<file path="src/rtl/mem_arbiter_if.sv">
// Shared-memory arbiter bus: data and fetch request/response
// channels plus the single memory port and lock abort strobe.
interface mem_arbiter_if #(
    parameter int WIDTH = 8
);
    logic             d_req_valid;
    logic             d_req_ready;
    logic             d_req_we;
    logic             d_req_lock;
    logic [WIDTH-1:0] d_req_addr;
    logic [31:0]      d_req_wdata;
    logic             d_rsp_valid;
    logic [31:0]      d_rsp_rdata;
    logic             i_req_valid;
    logic             i_req_ready;
    logic [WIDTH-1:0] i_req_addr;
    logic             i_rsp_valid;
    logic [31:0]      i_rsp_rdata;
    logic             mem_wr_en;
    logic [WIDTH-1:0] mem_addr;
    logic [31:0]      mem_wr_data;
    logic [31:0]      mem_rd_data;
    logic             lock_abort;

    modport master (
        output d_req_valid, d_req_we, d_req_lock,
        output d_req_addr, d_req_wdata,
        output i_req_valid, i_req_addr,
        output mem_rd_data,
        input  d_req_ready, d_rsp_valid, d_rsp_rdata,
        input  i_req_ready, i_rsp_valid, i_rsp_rdata,
        input  mem_wr_en, mem_addr, mem_wr_data,
        input  lock_abort
    );

    modport slave (
        input  d_req_valid, d_req_we, d_req_lock,
        input  d_req_addr, d_req_wdata,
        input  i_req_valid, i_req_addr,
        input  mem_rd_data,
        output d_req_ready, d_rsp_valid, d_rsp_rdata,
        output i_req_ready, i_rsp_valid, i_rsp_rdata,
        output mem_wr_en, mem_addr, mem_wr_data,
        output lock_abort
    );
endinterface

</file>
<file path="src/rtl/mem_arbiter.sv">
// Two-port (data/fetch) arbiter onto one memory, with data-side lock.
// MEM_ARB_RR_EN selects round-robin; otherwise data has fixed priority.
module mem_arbiter #(
    parameter int DEPTH    = 256,
    parameter int WIDTH    = $clog2(DEPTH),
    parameter int LOCK_MAX = 15
) (
    input  logic          clk,
    input  logic          rst_n,
    mem_arbiter_if.slave  bus
);
    typedef enum logic {IDLE, LOCKED} state_t;

    state_t     state;
    logic [7:0] cnt;
    logic       d_pri;
    logic       d_gnt;
    logic       i_gnt;
    logic       timeout;

`ifdef MEM_ARB_RR_EN
    logic last_d;

    always_ff @(posedge clk or negedge rst_n) begin
        if (!rst_n) begin
            last_d <= 1'b0;
        end else if (d_gnt || i_gnt) begin
            last_d <= d_gnt;
        end
    end

    assign d_pri = !last_d;
`else
    assign d_pri = 1'b1;
`endif

    // Contention only matters in IDLE; a lock owner takes every request.
    always_comb begin
        d_gnt = 1'b0;
        i_gnt = 1'b0;
        if (state == LOCKED) begin
            d_gnt = bus.d_req_valid;
        end else begin
            d_gnt = bus.d_req_valid && (!bus.i_req_valid || d_pri);
            i_gnt = bus.i_req_valid && !d_gnt;
        end
    end

    assign timeout = (state == LOCKED) && !d_gnt && (cnt == 8'(LOCK_MAX));

    assign bus.d_req_ready = d_gnt;
    assign bus.i_req_ready = i_gnt;
    assign bus.mem_wr_en   = d_gnt && bus.d_req_we;
    assign bus.mem_wr_data = d_gnt ? bus.d_req_wdata : 32'd0;

    always_comb begin
        bus.mem_addr = '0;
        if (d_gnt) begin
            bus.mem_addr = bus.d_req_addr;
        end else if (i_gnt) begin
            bus.mem_addr = bus.i_req_addr;
        end
    end

    always_ff @(posedge clk or negedge rst_n) begin
        if (!rst_n) begin
            state           <= IDLE;
            cnt             <= 8'd0;
            bus.d_rsp_valid <= 1'b0;
            bus.d_rsp_rdata <= 32'd0;
            bus.i_rsp_valid <= 1'b0;
            bus.i_rsp_rdata <= 32'd0;
            bus.lock_abort  <= 1'b0;
        end else begin
            bus.d_rsp_valid <= d_gnt;
            bus.i_rsp_valid <= i_gnt;
            bus.lock_abort  <= timeout;
            if (d_gnt) begin
                bus.d_rsp_rdata <= bus.d_req_we ? bus.d_req_wdata
                                                : bus.mem_rd_data;
            end
            if (i_gnt) begin
                bus.i_rsp_rdata <= bus.mem_rd_data;
            end
            unique case (state)
                IDLE: begin
                    cnt <= 8'd0;
                    if (d_gnt && bus.d_req_lock) begin
                        state <= LOCKED;
                    end
                end
                LOCKED: begin
                    if (d_gnt) begin
                        cnt <= 8'd0;
                        if (!bus.d_req_lock) begin
                            state <= IDLE;
                        end
                    end else if (timeout) begin
                        cnt   <= 8'd0;
                        state <= IDLE;
                    end else begin
                        cnt <= cnt + 8'd1;
                    end
                end
                default: begin
                    state <= IDLE;
                    cnt   <= 8'd0;
                end
            endcase
        end
    end
endmodule
</file>
<file path="src/flat_wrapper.sv">
// flat-port wrapper written by rule: the top's interface ports become plain ports
module mem_arbiter_flat 
#(
    parameter int DEPTH    = 256,
    parameter int WIDTH    = $clog2(DEPTH),
    parameter int LOCK_MAX = 15
)
  (clk, rst_n, bus_d_req_valid, bus_d_req_we, bus_d_req_lock, bus_d_req_addr, bus_d_req_wdata, bus_i_req_valid, bus_i_req_addr, bus_mem_rd_data, bus_d_req_ready, bus_d_rsp_valid, bus_d_rsp_rdata, bus_i_req_ready, bus_i_rsp_valid, bus_i_rsp_rdata, bus_mem_wr_en, bus_mem_addr, bus_mem_wr_data, bus_lock_abort);
  mem_arbiter_if #(.WIDTH(WIDTH)) bus_i ();
  input  logic clk;
  input  logic rst_n;
  input wire logic [$bits(bus_i.d_req_valid)-1:0] bus_d_req_valid;
  input wire logic [$bits(bus_i.d_req_we)-1:0] bus_d_req_we;
  input wire logic [$bits(bus_i.d_req_lock)-1:0] bus_d_req_lock;
  input wire logic [$bits(bus_i.d_req_addr)-1:0] bus_d_req_addr;
  input wire logic [$bits(bus_i.d_req_wdata)-1:0] bus_d_req_wdata;
  input wire logic [$bits(bus_i.i_req_valid)-1:0] bus_i_req_valid;
  input wire logic [$bits(bus_i.i_req_addr)-1:0] bus_i_req_addr;
  input wire logic [$bits(bus_i.mem_rd_data)-1:0] bus_mem_rd_data;
  output wire logic [$bits(bus_i.d_req_ready)-1:0] bus_d_req_ready;
  output wire logic [$bits(bus_i.d_rsp_valid)-1:0] bus_d_rsp_valid;
  output wire logic [$bits(bus_i.d_rsp_rdata)-1:0] bus_d_rsp_rdata;
  output wire logic [$bits(bus_i.i_req_ready)-1:0] bus_i_req_ready;
  output wire logic [$bits(bus_i.i_rsp_valid)-1:0] bus_i_rsp_valid;
  output wire logic [$bits(bus_i.i_rsp_rdata)-1:0] bus_i_rsp_rdata;
  output wire logic [$bits(bus_i.mem_wr_en)-1:0] bus_mem_wr_en;
  output wire logic [$bits(bus_i.mem_addr)-1:0] bus_mem_addr;
  output wire logic [$bits(bus_i.mem_wr_data)-1:0] bus_mem_wr_data;
  output wire logic [$bits(bus_i.lock_abort)-1:0] bus_lock_abort;
  assign bus_i.d_req_valid = bus_d_req_valid;
  assign bus_i.d_req_we = bus_d_req_we;
  assign bus_i.d_req_lock = bus_d_req_lock;
  assign bus_i.d_req_addr = bus_d_req_addr;
  assign bus_i.d_req_wdata = bus_d_req_wdata;
  assign bus_i.i_req_valid = bus_i_req_valid;
  assign bus_i.i_req_addr = bus_i_req_addr;
  assign bus_i.mem_rd_data = bus_mem_rd_data;
  assign bus_d_req_ready = bus_i.d_req_ready;
  assign bus_d_rsp_valid = bus_i.d_rsp_valid;
  assign bus_d_rsp_rdata = bus_i.d_rsp_rdata;
  assign bus_i_req_ready = bus_i.i_req_ready;
  assign bus_i_rsp_valid = bus_i.i_rsp_valid;
  assign bus_i_rsp_rdata = bus_i.i_rsp_rdata;
  assign bus_mem_wr_en = bus_i.mem_wr_en;
  assign bus_mem_addr = bus_i.mem_addr;
  assign bus_mem_wr_data = bus_i.mem_wr_data;
  assign bus_lock_abort = bus_i.lock_abort;
  mem_arbiter #(.DEPTH(DEPTH), .WIDTH(WIDTH), .LOCK_MAX(LOCK_MAX)) u_core (.clk(clk), .rst_n(rst_n), .bus(bus_i));
endmodule
</file>
<file path="config.mk">
export PLATFORM = asap7
export DESIGN_NAME = mem_arbiter_flat
export DESIGN_NICKNAME = d
export VERILOG_FILES = /design/src/rtl/mem_arbiter_if.sv /design/src/rtl/mem_arbiter.sv /design/src/flat_wrapper.sv
export SDC_FILE = /design/constraint.sdc
export NUM_CORES = 1
export LEC_CHECK = 0
export BUFFER_PORTS_ARGS = -buffer_cell BUFx2_ASAP7_75t_R
export CAP_MARGIN = 20
export CORE_ASPECT_RATIO = 1.25
export CORE_MARGIN = 3
export CORE_UTILIZATION = 50
export CORNER = BC
export DETAILED_ROUTE_END_ITERATION = 8
export GPL_ROUTABILITY_DRIVEN = 1
export HOLD_SLACK_MARGIN = 10.0
export PLACE_DENSITY = 0.82
export SLEW_MARGIN = 20
export SYNTH_ARGS = -nofsm -noshare
export SYNTH_HDL_FRONTEND = slang
export SYNTH_SLANG_ARGS = --single-unit
</file>
<file path="constraint.sdc">
# times in ps, capacitances in fF
create_clock -name clk -period 180 [get_ports clk]
set_clock_uncertainty 15 [all_clocks]
set_input_delay 27 -clock clk [delete_from_list [all_inputs] [get_ports clk]]
set_output_delay 27 -clock clk [all_outputs]
set_load 1 [all_outputs]
</file>
==> results.toml, run 1 <==
[drt]
drtAntennaViolNets = 0
drcViolationCount = 0
wl_mm = 2.27
initialDrtViolationCount = 137
viasPerCell = 6.17
wl_per_cell_um = 2.32
first_pass_iters = 4
vias = 6037

[setup_path]
critPathCaptureType = "primary output"
crit_slowest_cell = "DFFASRHQNx1"
r2r_start = "u_core.cnt[1]$_DFF_PN0_"
crit_chain = "INVx1 -> OR3x2 -> INVx3 -> AO22x2 -> BUFx3"
max_stage_delay_ps = 44
crit_fanout = 6
cp-start-kind = "flip-flop"
cp_num_buf_inv = 3
rr_endpoint = "u_core.state$_DFF_PN0_"
critPathTopFamily = "flip-flops"
crit_type = "flip-flop to primary output"
ff2ff_setup_slack_ps = 7
reg2reg_depth = 4
required_ps = 138
critical_path_arrival_ps = 175

[sta]
setup_viol = 9
rsz0062_at_grt = "true"
worstMarginPinSlew_ps = 64.6
fin_ws_ps = -36.7
fin_setup_tns_ps = -309
report.final.hold_viol_count = 0
final_max_slew_viol_count = 0
max_freq_mhz = 4610
post-route-period-util_pct = 120
relSlewSlack_pct = 79.8
period_needed_ps = 217
holdWs_ps = 12.0

[layout]
layout-drive-gt1-share_pct = 55.3
n_antenna_cell = 0
layout_commonest_cell = "BUFx2"
layout_common_cells = "BUFx2, INVx1, DFFASRHQNx1, TIEHIx1, AND2x2"
fin_nets = 971
final_cells = 978
area_delta_synth_final_pct = 58.4

[floorplanning]
initial_core_util_pct = 51.5
rows = 44
design.die.area_um2 = 286
core_area_um2 = 115
pin_count = 196
chipHeight_um = 18.2
die_width_um = 15.7

[power]
sequentialPowerShare_pct = 37.2
intPower_mw = 1.19
swShare_pct = 31.4
p_sw_mw = 0.547
p_leak_nw = 46.9
p_comb_share_pct = 34.3
ir_drop_mv = 6.22
total_power_mw = 1.74
power.density_nw_per_um2 = 18500
clock_power_share_pct = 28.5

[placement]
place.port_buffers = 195
dpl.hpwl_mm = 1.58
dpl.cell_count = 788
place_ws_ps = 6.01
gp_congestion = 0.567

[flow_run]
cap_violations = 0

[yosys]
synth.distinct_cells = 28
synth_ff_type = "DFFASRHQNx1"
syn_inst = 444
seq_area_frac_synth_pct = 48.5
ys_warn_count = 1
postSynthAreaPerCell_um2 = 0.134
synth_seq_cells = 76
async_reset_ff_share_pct = 100
syn_area_um2 = 59.4

[status]
violations = "setup timing"
outcome = "finished, violations left"

[global_route]
grt_pass1_vias = 5871
grt_overflow = 0
grt_pass1_wl_mm = 3.28
track_usage_pct = 9.22
grt_max_degree = 59

[clock_tree]
cts_tree = "built"
cts_buffer_depth = 2
ctsRootBufferMaster = "BUFx4"
cts.clk_slew.worst_paths_ps = 18
numCtsBuffers = 9
worstSkewPairLatency_ps = 47
cts_sinks = 76
htree_levels = 3

[min_path]
holdPathEnd = "u_core.bus.i_rsp_rdata[22]$_DFFE_PN0P_"
worstHoldPathCells = 5
hp-start = "bus_mem_rd_data[22]"
hold_class = "input port to flip-flop"
==> registers in the layout, indices dropped and copies added (netlist names) <==
register,cells
u_core.bus.lock_abort,1
u_core.bus.i_rsp_rdata,32
u_core.bus.d_rsp_rdata,32
u_core.bus.d_rsp_valid,1
u_core.state,1
u_core.bus.i_rsp_valid,1
u_core.cnt,8
==> synthesized netlist by cell type (2+ instances only) <==
cell,instances,area [µm²]
INVx2,2,0.117
AO22x1,3,0.394
AND3x1,3,0.262
INVx1,104,4.55
NOR2x1,2,0.175
OAI21x1,3,0.350
AND2x2,36,3.15
OA211x2,33,3.85
AO22x2,6,0.875
AOI21x1,33,3.85
OR3x1,3,0.262
DFFASRHQNx1,76,28.8
AND4x1,31,3.16
BUFx4f,2,0.233
OR4x1,3,0.306
BUFx2,22,1.60
NAND2x1,35,3.06
AO21x1,30,2.62
OA21x2,2,0.204
BUFx3,7,0.612
==> cell families (layout without fill, tap and decap cells) <==
group | count (synthesis) | after routing | synth area share [%]
compound gates | 110 | 110 | 20.4
buf+inv | 138 | 509 | 12.2
simple gates | 117 | 117 | 18.2
flops | 76 | 76 | 48.5
other cells | 1 | 76 | 0.0736
xor+xnor | 2 | 2 | 0.540
==> cell type report <==
type	instances	area, µm²
tie	76	3.32
clock buffer	14	1.91
tap	88	2.57
clock inverter	2	0.146
timing repair inverter	1	0.0729
timing repair buffer	386	29.2
sequential	76	28.8
multi-input combinational	229	23.4
fill	470	21.4
inverter	106	4.68
==> worst max path at each step <==
stage | start | end | cells after the start
floorplan | u_core.state$_DFF_PN0_ | bus_mem_addr[0] | 5
global placement | u_core.state$_DFF_PN0_ | u_core.cnt[6]$_DFF_PN0_ | 3
detailed placement | u_core.state$_DFF_PN0_ | u_core.cnt[6]$_DFF_PN0_ | 3
CTS | u_core.state$_DFF_PN0_ | bus_mem_addr[4] | 5
global route | u_core.state$_DFF_PN0_ | bus_mem_addr[5] | 5
finish | u_core.state$_DFF_PN0_ | bus_mem_addr[5] | 5
==> power by group through the flow <==
stage,registers [mW],logic [mW],clock network [mW]
2_1_floorplan,0.657,0.264,0
3_5_place_dp,0.661,0.485,0
3_3_place_gp,0.659,0.480,0
6_report,0.648,0.597,0.496
5_1_grt,0.651,0.625,0.515
4_1_cts,0.647,0.587,0.497
==> repair_timing <==
action / CTS / global route
cloned: 1 / 0
hold buffers: 163 / 6
endpoints found under the hold margin: 142 / 4
setup buffers: 4 / 1
endpoints found under the setup margin: 9 / 11
pin swaps: 1 / 1
resized for setup: 19 / 0
==> layer usage <==
| layer | GRT usage, % | vias to the layer above | wire [µm] |
|---|---|---|---|
| M7 | 0 | - | 0 |
| M6 | 0 | 0 | 0 |
| M5 | 4.35 | 0 | 175 |
| M4 | 5.46 | 134 | 349 |
| M3 | 19.9 | 544 | 1150 |
| M2 | 15.2 | 3125 | 600 |
| M1 | - | 2234 | - |
==> metrics by stage <==
step	cell area, µm²	utilization (%)
after detailed placement	78.9	68.3
after global placement	78.9	68.3
after CTS	93.7	81.1
after floorplan	62.7	-
after global routing	94.1	81.5
final	94.1	81.5
==> worst register-to-register path, delay by kind of cell, from the launching register on <==
kind            cells  stage delay, ps
flops               1              48
compound gates      1              21
simple gates        2              73
buf+inv             1              13
Power figures use the tool's default switching activity.
==> run 2: changes to the inputs <==
- BUFFER_PORTS_ARGS: -buffer_cell BUFx2_ASAP7_75t_R -> default
- DONT_BUFFER_PORTS: default -> 1
- PLACE_DENSITY: 0.82 -> 0.67
==> run 2 against run 1 <==
- first-iteration DRC count is 30% higher
- clock-buffer cell count stayed put
- fmax is 4.3% higher
- core utilization is 8.9 points lower
- sequential share of layout area is 3.7 points higher
- via count is 8.1% lower
- register-to-register slack hardly changed
- critical path depth is 1 lower
- hold slack hardly changed
- wire length is 7.2% lower
- the flow still finishes with violations (setup timing)
- global-route usage is 1.7 points lower
==> results.toml, run 2 (same netlist as run 1, synthesis figures left out) <==
[status]
outcome = "finished, violations left"
violations = "setup timing"

[clock_tree]
cts.clk_slew.worst_paths_ps = 18
cts_tree = "built"
worstSkewPairLatency_ps = 48
ctsRootBufferMaster = "BUFx4"
cts_sinks = 76
cts_buffer_depth = 2
htree_levels = 3
numCtsBuffers = 9

[layout]
n_antenna_cell = 0
layout_common_cells = "BUFx2, INVx1, DFFASRHQNx1, TIEHIx1, AND2x2"
area_delta_synth_final_pct = 41.1
layout-drive-gt1-share_pct = 47.3
fin_nets = 838
layout_commonest_cell = "BUFx2"
design_area_um2 = 83.8
reg_top3 = "u_core.bus.d_rsp_rdata (32), u_core.bus.i_rsp_rdata (32), u_core.cnt (8)"
fin_util_pct = 72.6
nFillCells = 527

[floorplanning]
pin_count = 196
initial_core_util_pct = 51.5
die_width_um = 15.7
design.die.area_um2 = 286
rows = 44
core_area_um2 = 115
chipHeight_um = 18.2

[setup_path]
startpoint = "u_core.state$_DFF_PN0_"
critical_path_arrival_ps = 166
cp-start-kind = "flip-flop"
crit_fanout = 7
crit_type = "flip-flop to primary output"
reg2reg_depth = 6
required_ps = 138
r2r_start = "u_core.state$_DFF_PN0_"
critPathCaptureType = "primary output"

[sta]
final_max_slew_viol_count = 0
fin_ws_ps = -27.7
report.final.hold_viol_count = 0
setup_viol = 9
post-route-period-util_pct = 115
worstMarginPinSlew_ps = 145
period_needed_ps = 208
max_freq_mhz = 4820
relSlewSlack_pct = 54.8
rsz0062_at_grt = "true"

[power]
power.density_nw_per_um2 = 19000
intPower_mw = 1.10
p_sw_mw = 0.496
clock_power_share_pct = 30.9
ir_drop_mv = 6.94
p_comb_share_pct = 28.3
swShare_pct = 31.2
p_leak_nw = 41.2
sequentialPowerShare_pct = 40.8

[min_path]
hp-start = "bus_mem_rd_data[4]"
hold_class = "input port to flip-flop"
worstHoldPathCells = 5

[drt]
wl_per_cell_um = 2.49
first_pass_iters = 4
viasPerCell = 6.57
vias = 5549
drtAntennaViolNets = 0
drcViolationCount = 0
initialDrtViolationCount = 178
wl_mm = 2.11

[global_route]
grt_max_degree = 82
track_usage_pct = 7.56
grt_pass1_wl_mm = 2.67
grt_overflow = 0
grt_pass1_vias = 4608

[placement]
gp_congestion = 0.536
dpl.hpwl_mm = 1.37
place.port_buffers = 0
place_area_um2 = 63.6

[flow_run]
cap_violations = 0
-- run 2: cell types whose count changed in the layout (fill, tap and decap cells not counted) --
cell,delta
BUFx12,+1
BUFx2,-113
BUFx3,-15
BUFx6f,-6
INVx2,+1
INVx3,-1
NOR2x1,+1
NOR2x2,-1
-- run 2: layout make-up --
type / count / area [µm²] / area share [%]
repair buffers: 253 / 19.0 / 22.7
repair inverters: 1 / 0.0583 / 0.0696
clock buffers: 14 / 1.87 / 2.23
clock inverters: 2 / 0.146 / 0.174
inverters: 106 / 4.68 / 5.58
multi-input cells: 229 / 23.4 / 27.9
flip-flops and latches: 76 / 28.8 / 34.4
well taps: 88 / 2.57 / 3.06
tie cells: 76 / 3.32 / 3.97
-- run 2: metal layers --
layer  vias up  track usage, %  wire length, µm  share of wire (%)
M6           0               0                0                  0
M5           2            3.76              155                7.4
M2        2895            12.1              519                 25
M1        1968               -                -                  -
M3         558            14.3              997                 47
M7           -               0                0                  0
M4         126            7.46              435                 21
-- run 2: worst paths after layout --
path	to	slack [ps]
max	bus_mem_addr[3]	-28
min	u_core.bus.i_rsp_rdata[4]$_DFFE_PN0P_	12
max reg2reg	u_core.bus.i_rsp_rdata[28]$_DFFE_PN0P_	6
min reg2reg	u_core.bus.d_rsp_rdata[8]$_DFFE_PN0P_	36
max in group asynchronous	u_core.cnt[1]$_DFF_PN0_	84
min in group asynchronous	u_core.bus.d_rsp_rdata[5]$_DFFE_PN0P_	15
-- run 2: repair_timing --
action	in CTS	in global routing
cloned	1	0
endpoints found under the setup margin	9	9
setup buffers	1	1
pin swaps	1	1
endpoints found under the hold margin	151	68
hold buffers	121	122
-- run 2: power groups by stage --
stage | combinational [mW] | sequential (mW) | clock, mW
floorplan | 0.264 | 0.657 | 0
global placement | 0.278 | 0.659 | 0
detailed placement | 0.281 | 0.661 | 0
CTS | 0.366 | 0.648 | 0.491
global route | 0.476 | 0.651 | 0.513
finish | 0.451 | 0.649 | 0.492
-- run 2: stage by stage --
stage	hold slack (ps)	power, mW	worst slack [ps]	std cells	TNS (ps)
detailed placement	2.97	0.941	13.8	583	0
global placement	2.95	0.938	15.7	583	0
CTS	-41.8	1.51	-33.3	722	-272
floorplan	-4.90	0.921	7.15	519	0
finish	12.1	1.59	-27.7	845	-220
global route	10.2	1.64	-34.3	845	-279
-- run 2: worst max-delay path, stage by stage, from the launching register on --
cell and delay, ps:
DFFASRHQNx1 44, INVx1 10, OR3x2 30, INVx3 13
AO22x2 19
==> run 3: changes to the inputs <==
- CTS_BUF_LIST: default -> BUFx4_ASAP7_75t_R
==> run 3 against run 2 <==
- the run still ends with setup timing unresolved
- core utilization shrank 0.15 points
- via count shrank 0.23%
- final cell count grew 0.71%
- first-iteration DRC count shrank 37%
- clock-buffer cell count shrank 4
- combinational power is essentially flat
- worst setup slack lost 0.61 ps
- global-route usage is essentially flat
- fmax shrank 0.30%
- critical path depth is the same
- flip-flop and latch count is the same
- largest cell class unchanged
==> results.toml, run 3 (same netlist as run 1, synthesis figures left out) <==
[power]
ir_drop_mv = 5.54
total_power_mw = 1.47
p_leak_nw = 40.8
power.density_nw_per_um2 = 17600

[sta]
setup_viol = 9
relSlewSlack_pct = 64.8
final_max_slew_viol_count = 0
post-route-period-util_pct = 116
report.final.hold_viol_count = 0
worstMarginPinSlew_ps = 113
max_freq_mhz = 4800
rsz0062_at_grt = "true"
fin_ws_ps = -28.3
period_needed_ps = 208

[clock_tree]
cts_sinks = 76
cts.clk_slew.worst_paths_ps = 18
ctsRootBufferMaster = "BUFx4"
cts_tree = "built"
numCtsBuffers = 9
htree_levels = 3
cts_buffer_depth = 2
worstSkewPairLatency_ps = 48

[global_route]
grt_pass1_vias = 4595
grt_overflow = 0
grt_pass1_wl_mm = 2.66
grt_max_degree = 82
track_usage_pct = 7.52

[drt]
wl_mm = 2.10
wl_per_cell_um = 2.47
initialDrtViolationCount = 112
viasPerCell = 6.51
first_pass_iters = 4
drtAntennaViolNets = 0
drcViolationCount = 0
vias = 5536

[setup_path]
crit_type = "flip-flop to primary output"
crit_fanout = 7
critical_path_arrival_ps = 166
required_ps = 138
max_stage_delay_ps = 44
critPathCaptureType = "primary output"
crit_chain = "INVx1 -> OR3x2 -> INVx3 -> AO22x2"
cp-start-kind = "flip-flop"
crit_slowest_cell = "DFFASRHQNx1"
critPathTopFamily = "flip-flops"
cp_num_buf_inv = 2

[floorplanning]
core_area_um2 = 115
rows = 44
pin_count = 196
initial_core_util_pct = 51.5
design.die.area_um2 = 286
die_width_um = 15.7
chipHeight_um = 18.2

[layout]
layout_common_cells = "BUFx2, INVx1, DFFASRHQNx1, TIEHIx1, AND2x2"
layout_commonest_cell = "BUFx2"
multi_input_area_um2 = 23.4
area_delta_synth_final_pct = 40.8
fin_nets = 844
n_antenna_cell = 0
reg_top3 = "u_core.bus.d_rsp_rdata (32), u_core.bus.i_rsp_rdata (32), u_core.cnt (8)"
seq_area_um2 = 28.8
nFillCells = 528
design_area_um2 = 83.7
layout-drive-gt1-share_pct = 47.7

[placement]
gp_congestion = 0.536
dpl.hpwl_mm = 1.37
place_area_um2 = 63.6
place.port_buffers = 0

[status]
outcome = "finished, violations left"
violations = "setup timing"

[flow_run]
cap_violations = 0

[min_path]
hold_class = "input port to flip-flop"
==> run 3: cell count changes in the layout (fill, tap and decap cells not counted), sizes merged <==
cell	before	now
BUF	267	269
INV	109	113
==> run 3: power breakdown <==
part / internal (mW) / total, mW / switching, mW
Sequential: 0.606 / 0.648 / 0.0420
Combinational: 0.223 / 0.452 / 0.229
Clock: 0.145 / 0.368 / 0.223
Total: 0.974 / 1.47 / 0.495
==> run 3: final timing paths <==
kind	start	endpoint	slack, ps	depth (start not counted)
worst max-delay path	u_core.state$_DFF_PN0_	bus_mem_addr[3]	-28	4
worst min-delay path	bus_d_req_we	u_core.bus.d_rsp_rdata[4]$_DFFE_PN0P_	8	4
worst max register to register	u_core.state$_DFF_PN0_	u_core.bus.i_rsp_rdata[28]$_DFFE_PN0P_	8	6
worst min register to register	u_core.bus.d_rsp_rdata[8]$_DFFE_PN0P_	u_core.bus.d_rsp_rdata[8]$_DFFE_PN0P_	36	2
max in group asynchronous	rst_n	u_core.bus.d_rsp_rdata[25]$_DFFE_PN0P_	95	5
min in group asynchronous	rst_n	u_core.bus.d_rsp_rdata[5]$_DFFE_PN0P_	16	5
==> run 3: layout make-up <==
type / count / area share, %
inverter: 106 / 5.59
sequential: 76 / 34.4
clock inverter: 6 / 0.453
timing repair buffer: 259 / 23.3
timing repair inverter: 1 / 0.0697
tap: 88 / 3.07
tie: 76 / 3.97
multi-input combinational: 229 / 27.9
clock buffer: 10 / 1.22
==> run 3: worst register-to-register path: cells and delay by family, from the launching register on <==
family	cells	stage delay [ps]
DFF	1	44
buffers and inverters	4	61
and+or+nand+nor	1	29
AOI/OAI and AO/OA	1	10
==> run 3: routing by layer <==
layer	routed length [µm]	GRT usage [%]
M2	531	12.0
M3	976	14.3
M4	424	7.50
M5	168	3.44
M6	0	0
M7	0	0
==> run 3: timing repair <==
item                       4_1_cts  5_1_grt
gates cloned                     1        0
setup buffers                    1        1
hold buffers                   121      128
setup endpoints to repair        9        9
hold endpoints to repair       151       66
pin swaps                        1        1
==> run 3: stage by stage <==
step	instances	setup slack, ps	hold WS, ps	setup TNS [ps]	utilization (%)
5_1_grt	851	-34.6	7.79	-281	72.4
3_5_place_dp	583	13.8	2.97	0	55.1
3_3_place_gp	583	15.7	2.95	0	55.1
4_1_cts	722	-33.4	-41.5	-274	64.3
6_report	851	-28.3	7.69	-223	72.4
2_1_floorplan	519	7.15	-4.90	0	-
